### config.mk
export PLATFORM = asap7
export DESIGN_NAME = s2p_bit_collector
export DESIGN_NICKNAME = d
export VERILOG_FILES = /design/src/rtl/s2p_pkg.sv /design/src/rtl/s2p_bit_collector.sv
export SDC_FILE = /design/constraint.sdc
export NUM_CORES = 1
export LEC_CHECK = 0
export BUFFER_PORTS_ARGS = -buffer_cell BUFx3_ASAP7_75t_R
export CORE_MARGIN = 1
export CORE_UTILIZATION = 63
export CORNER = TC
export CTS_CLUSTER_DIAMETER = 30
export CTS_CLUSTER_SIZE = 30
export DETAILED_ROUTE_END_ITERATION = 16
export PLACE_DENSITY = 0.95
export SLEW_MARGIN = 20
export SYNTH_ARGS = -nofsm -noshare
export SYNTH_HDL_FRONTEND = slang
export SYNTH_SLANG_ARGS = --single-unit
export TNS_END_PERCENT = 20
### constraint.sdc
# times in ps, capacitances in fF
create_clock -name i_clk -period 630 [get_ports i_clk]
set_input_delay 126 -clock i_clk [delete_from_list [all_inputs] [get_ports i_clk]]
set_output_delay 126 -clock i_clk [all_outputs]
set_load 3 [all_outputs]
### src/rtl/s2p_pkg.sv
`default_nettype none
// ============================================================================
// Module   : s2p_pkg
// Purpose  : Shared types and constants for the serial-to-parallel front end.
// Revision : 1.0 - initial release
// ============================================================================
package s2p_pkg;

  localparam int WORD_W = 32;
  localparam int SEL_W  = 5;

  typedef enum logic [0:0] {
    ST_IDLE  = 1'b0,
    ST_SHIFT = 1'b1
  } state_t;

endpackage
`default_nettype wire

### src/rtl/s2p_bit_collector.sv
`default_nettype none
// ============================================================================
// Module   : s2p_bit_collector
// Purpose  : Counts serial bits, drives the bit index to an external 5-to-32
//            one-hot decoder, uses the returned one-hot as a per-bit write
//            enable to assemble a word, and offers it on a valid/ready port.
// Revision : 1.0 - initial release
// ============================================================================
module s2p_bit_collector
  import s2p_pkg::*;
#(
  parameter int FRAME_BITS = 32
) (
  input  logic              i_clk,
  input  logic              i_rst_n,
  input  logic              i_start,
  input  logic              i_sdi,
  input  logic              i_sdi_valid,
  output logic [SEL_W-1:0]  o_sel,
  input  logic [WORD_W-1:0] i_onehot,
  output logic [WORD_W-1:0] o_pdata,
  output logic              o_pvalid,
  input  logic              i_pready,
  output logic              o_busy,
  output logic              o_overrun,
  output logic              o_dec_err,
  output logic              o_frame_err,
  input  logic              i_clr_err
);

  // Index of the last bit of a frame, and the mask forcing unused word bits to 0.
  localparam logic [SEL_W-1:0]  c_last_sel   = SEL_W'(FRAME_BITS - 1);
  localparam logic [WORD_W-1:0] c_frame_mask = WORD_W'((64'd1 << FRAME_BITS) - 64'd1);

  state_t              r_state;
  logic [SEL_W-1:0]    r_sel;
  logic [WORD_W-1:0]   r_shadow;
  logic [WORD_W-1:0]   r_pdata;
  logic                r_pvalid;
  logic                r_overrun;
  logic                r_dec_err;
  logic                r_frame_err;

  logic                w_in_shift;
  logic                w_capture;
  logic [SEL_W-1:0]    w_idx;
  logic                w_last;
  logic [WORD_W-1:0]   w_merged;
  logic [WORD_W-1:0]   w_word;
  logic                w_done;
  logic                w_load;
  logic                w_dec_bad;
  logic                w_restart;

  assign w_in_shift = (r_state == ST_SHIFT);
  // A bit is taken in SHIFT, or in any cycle carrying START (frame begins there).
  assign w_capture  = i_sdi_valid && (w_in_shift || i_start);
  // START always rewinds the frame, so the bit written in that cycle is bit 0.
  assign w_idx      = i_start ? '0 : r_sel;
  assign w_last     = (w_idx == c_last_sel);
  // In a START cycle the shadow is being cleared and SEL may still point at an
  // abandoned mid-frame position, so bit 0 is written directly instead of via
  // the decoder return path; otherwise the one-hot is the write enable.
  assign w_merged   = i_start ? {{(WORD_W-1){1'b0}}, i_sdi}
                              : ((r_shadow & ~i_onehot) | (i_sdi ? i_onehot : '0));
  assign w_word     = w_merged & c_frame_mask;
  assign w_done     = w_capture && w_last;
  assign w_load     = w_done && (!r_pvalid || i_pready);
  assign w_dec_bad  = w_capture && (i_onehot != (WORD_W'(1) << r_sel));
  assign w_restart  = i_start && w_in_shift;

  // Frame state machine: bit counter, shadow word assembly and IDLE/SHIFT control.
  always_ff @(posedge i_clk or negedge i_rst_n) begin
    if (!i_rst_n) begin
      r_state  <= ST_IDLE;
      r_sel    <= '0;
      r_shadow <= '0;
    end else if (w_capture) begin
      if (w_last) begin
        r_state  <= ST_IDLE;
        r_sel    <= '0;
        r_shadow <= '0;
      end else begin
        r_state  <= ST_SHIFT;
        r_sel    <= w_idx + 1'b1;
        r_shadow <= w_word;
      end
    end else if (i_start) begin
      r_state  <= ST_SHIFT;
      r_sel    <= '0;
      r_shadow <= '0;
    end
  end

  // Output register: load a completed word when the slot is free or draining.
  always_ff @(posedge i_clk or negedge i_rst_n) begin
    if (!i_rst_n) begin
      r_pdata  <= '0;
      r_pvalid <= 1'b0;
    end else if (w_load) begin
      r_pdata  <= w_word;
      r_pvalid <= 1'b1;
    end else if (r_pvalid && i_pready) begin
      r_pvalid <= 1'b0;
    end
  end

  // Sticky error flags; a set event in the same cycle overrides the clear.
  always_ff @(posedge i_clk or negedge i_rst_n) begin
    if (!i_rst_n) begin
      r_overrun   <= 1'b0;
      r_dec_err   <= 1'b0;
      r_frame_err <= 1'b0;
    end else begin
      if (w_done && !w_load) r_overrun   <= 1'b1;
      else if (i_clr_err)    r_overrun   <= 1'b0;
      if (w_dec_bad)         r_dec_err   <= 1'b1;
      else if (i_clr_err)    r_dec_err   <= 1'b0;
      if (w_restart)         r_frame_err <= 1'b1;
      else if (i_clr_err)    r_frame_err <= 1'b0;
    end
  end

  assign o_sel       = r_sel;
  assign o_pdata     = r_pdata;
  assign o_pvalid    = r_pvalid;
  assign o_busy      = w_in_shift;
  assign o_overrun   = r_overrun;
  assign o_dec_err   = r_dec_err;
  assign o_frame_err = r_frame_err;

endmodule
`default_nettype wire

==> results.ini <==
[die]
start_util=0.656
std_cell_rows=38
die_height_microns=12.6
pin_count=81
core_sq_um=108
dieArea_sq_um=159
die_width_microns=12.6

[cells_and_area]
layout.nets=728
stdcell_count=770
layout-drive-gt1-share=0.284
diodes=0
syn2layout_area_growth_pct=16.4
fin_area_sq_um=82.6

[placement]
dp_cells=752
post_dp_cell_area_sq_um=80.4
hpwl_microns=1090
gp_congestion=0.596
numPortBuffers=80
dp_worst_setup_slack_ps=163

[timing]
fin_crit_sh=0.783
fmax_mhz=2030
setup_viol=0
whs_ps=48.6
hold_viol=0
rsz0062_at_grt=no
finalCriticalPeriod_ps=493
setup_ws_ps=137
worst_pin_slew_ps=237
clock_skew_ps=7.73
maxSlewHeadroom=0.259
finalMaxSlewViolations=0
fin_tns_setup_ps=0

[detailed_routing]
ant_nets=0
wl_microns=1600
detailedRoute.firstIterationViolations=162
post_drt_via_cell_ratio=7.52
drt-pass1-iter-count=4
remaining_drc_errors=0
wl_per_cell_microns=2.08
vias=5793

[yosys]
syn_inst=559
syn_area_sq_um=70.9
yosys.area.top_type_share=0.396
ys_seq_area_frac=0.396
ys_async_sr_fraction=1.00
yosysMostFrequentCell=AO21x1
synth.top_cells.by_area=DFFASRHQNx1, AO21x1, AND2x2
yosys_warnings=1
synth_flop_cell=DFFASRHQNx1
synth_area_leader_cell=DFFASRHQNx1
synth_common_cells=AO21x1, DFFASRHQNx1, INVx1
syn_avg_cell_area_sq_um=0.127
ys_types=35
ys_ff_latch=74

[worst_setup_path]
cp_data_required_time_ps=681
cp.arrival_ps=544
r2r_end=r_shadow[16]$_DFFE_PN0P_
crit_type=flip-flop to flip-flop
worstSetupEndpointType=flip-flop
cp_max_fo=31
critPathLaunchType=flip-flop
timing.rr.start=o_sel[4]$_DFF_PN0_
reg2reg_depth=6
path_delay_family=simple AND/OR/NAND/NOR gates
max_stage_delay_ps=129
path_cells=NOR2x1 -> NAND2x1 -> OR3x1 -> AND3x1 -> AO22x1 -> AND2x2
cp_slowest_cell=DFFASRHQNx1
critPathBufInv=0
r2r_slack_ps=137

[clock_network]
cts_tree=done
ctsResizeCount=0
hold_buffers=0
numCtsBuffers=9
cts_max_path_buffers=2
postCtsSetupRepairBufs=0
path_clk_slew_ps=40
htree_levels=3
cts-root-buf=BUFx2
clk_latency_ps=69
cts_sinks=74

[global_route]
grt_pass1_wl_microns=2570
grt_max_degree=75
grt_overflow=0
grt_pass1_vias=5238
track_usage=0.121

[power]
p_leak_nw=63.6
irDropWorstVdd_mv=1.56
p_per_area_nw_per_um2=2900

[run_status]
status=complete, no violations

[flow_run]
cap_violations=0

[min_path]
hold_path.class=input pin to async pin

==> cells by family (layout without fill, tap and decap cells) <==
| kind of cell | after synthesis | in the layout | share of synthesized area |
|---|---|---|---|
| buffers and inverters | 117 | 179 | 0.0952 |
| flip-flops | 74 | 74 | 0.396 |
| AND/OR/NAND/NOR | 194 | 194 | 0.251 |
| other | 1 | 74 | 0.000617 |
| XOR/XNOR | 15 | 15 | 0.0343 |
| AO/OA/AOI/OAI | 158 | 158 | 0.223 |
==> cells in the final DEF, fill, tap and decap left out, types with 8 or more instances in the layout <==
master | Yosys | final
AO21x1 | 99 | 99
BUFx3 | 3 | 84
DFFASRHQNx1 | 74 | 74
TIEHIx1 | 1 | 74
INVx1 | 73 | 72
AND2x2 | 46 | 46
NOR2x1 | 43 | 43
AND3x1 | 41 | 41
OA21x2 | 24 | 24
OR4x1 | 20 | 20
AO22x1 | 15 | 15
NAND2x1 | 11 | 11
AND4x1 | 11 | 11
OR3x1 | 10 | 10
BUFx2 | 34 | 10
XNOR2x2 | 8 | 8
==> sequential cells by signal (all words and copies together), names as in the netlist <==
name and count:
o_frame_err 1, o_sel 5, o_pdata 32, o_dec_err 1, o_pvalid 1, o_overrun 1, o_busy 1, r_shadow 32
==> how the worst max path moves through the flow <==
stage	startpoint	endpoint	slack [ps]	cells past startpoint
6_report	o_sel[4]$_DFF_PN0_	r_shadow[16]$_DFFE_PN0P_	137	6
5_1_grt	o_sel[4]$_DFF_PN0_	r_shadow[16]$_DFFE_PN0P_	123	6
2_1_floorplan	i_start	o_pdata[19]$_DFFE_PN0P_	280	8
3_5_place_dp	o_sel[4]$_DFF_PN0_	r_shadow[28]$_DFFE_PN0P_	163	6
4_1_cts	o_sel[4]$_DFF_PN0_	r_shadow[14]$_DFFE_PN0P_	158	6
3_3_place_gp	o_sel[4]$_DFF_PN0_	r_shadow[16]$_DFFE_PN0P_	175	6
==> where the power goes <==
group	leakage (nW)	switching, mW	internal [mW]
Combinational	50.8	0.0363	0.0277
Clock	1.79	0.0498	0.0364
Sequential	10.9	0.00295	0.0862
Total	63.6	0.0890	0.150
==> routing by layer <==
metal	track usage	vias up	wire length [microns]
M4	0.0259	103	224
M5	0.0476	0	81
M6	0	0	0
M7	0	-	0
M3	0.247	614	808
M1	-	2086	-
M2	0.276	2990	484
==> metrics by stage <==
stage	utilization	power, mW
2_1_floorplan	-	0.137
3_3_place_gp	0.744	0.152
3_5_place_dp	0.744	0.153
4_1_cts	0.758	0.237
5_1_grt	0.764	0.246
6_report	0.764	0.239
==> final cells by class <==
cell class	instances	area, sq um
Multi-Input combinational cell	367	36.1
Sequential cell	74	28.1
Fill cell	516	25.5
Timing Repair Buffer	86	7.99
Inverter	77	3.47
Tie cell	74	3.24
Tap cell	76	2.22
Clock buffer	13	1.31
Clock inverter	3	0.233
No activity file was read; power rests on OpenSTA's default activity.
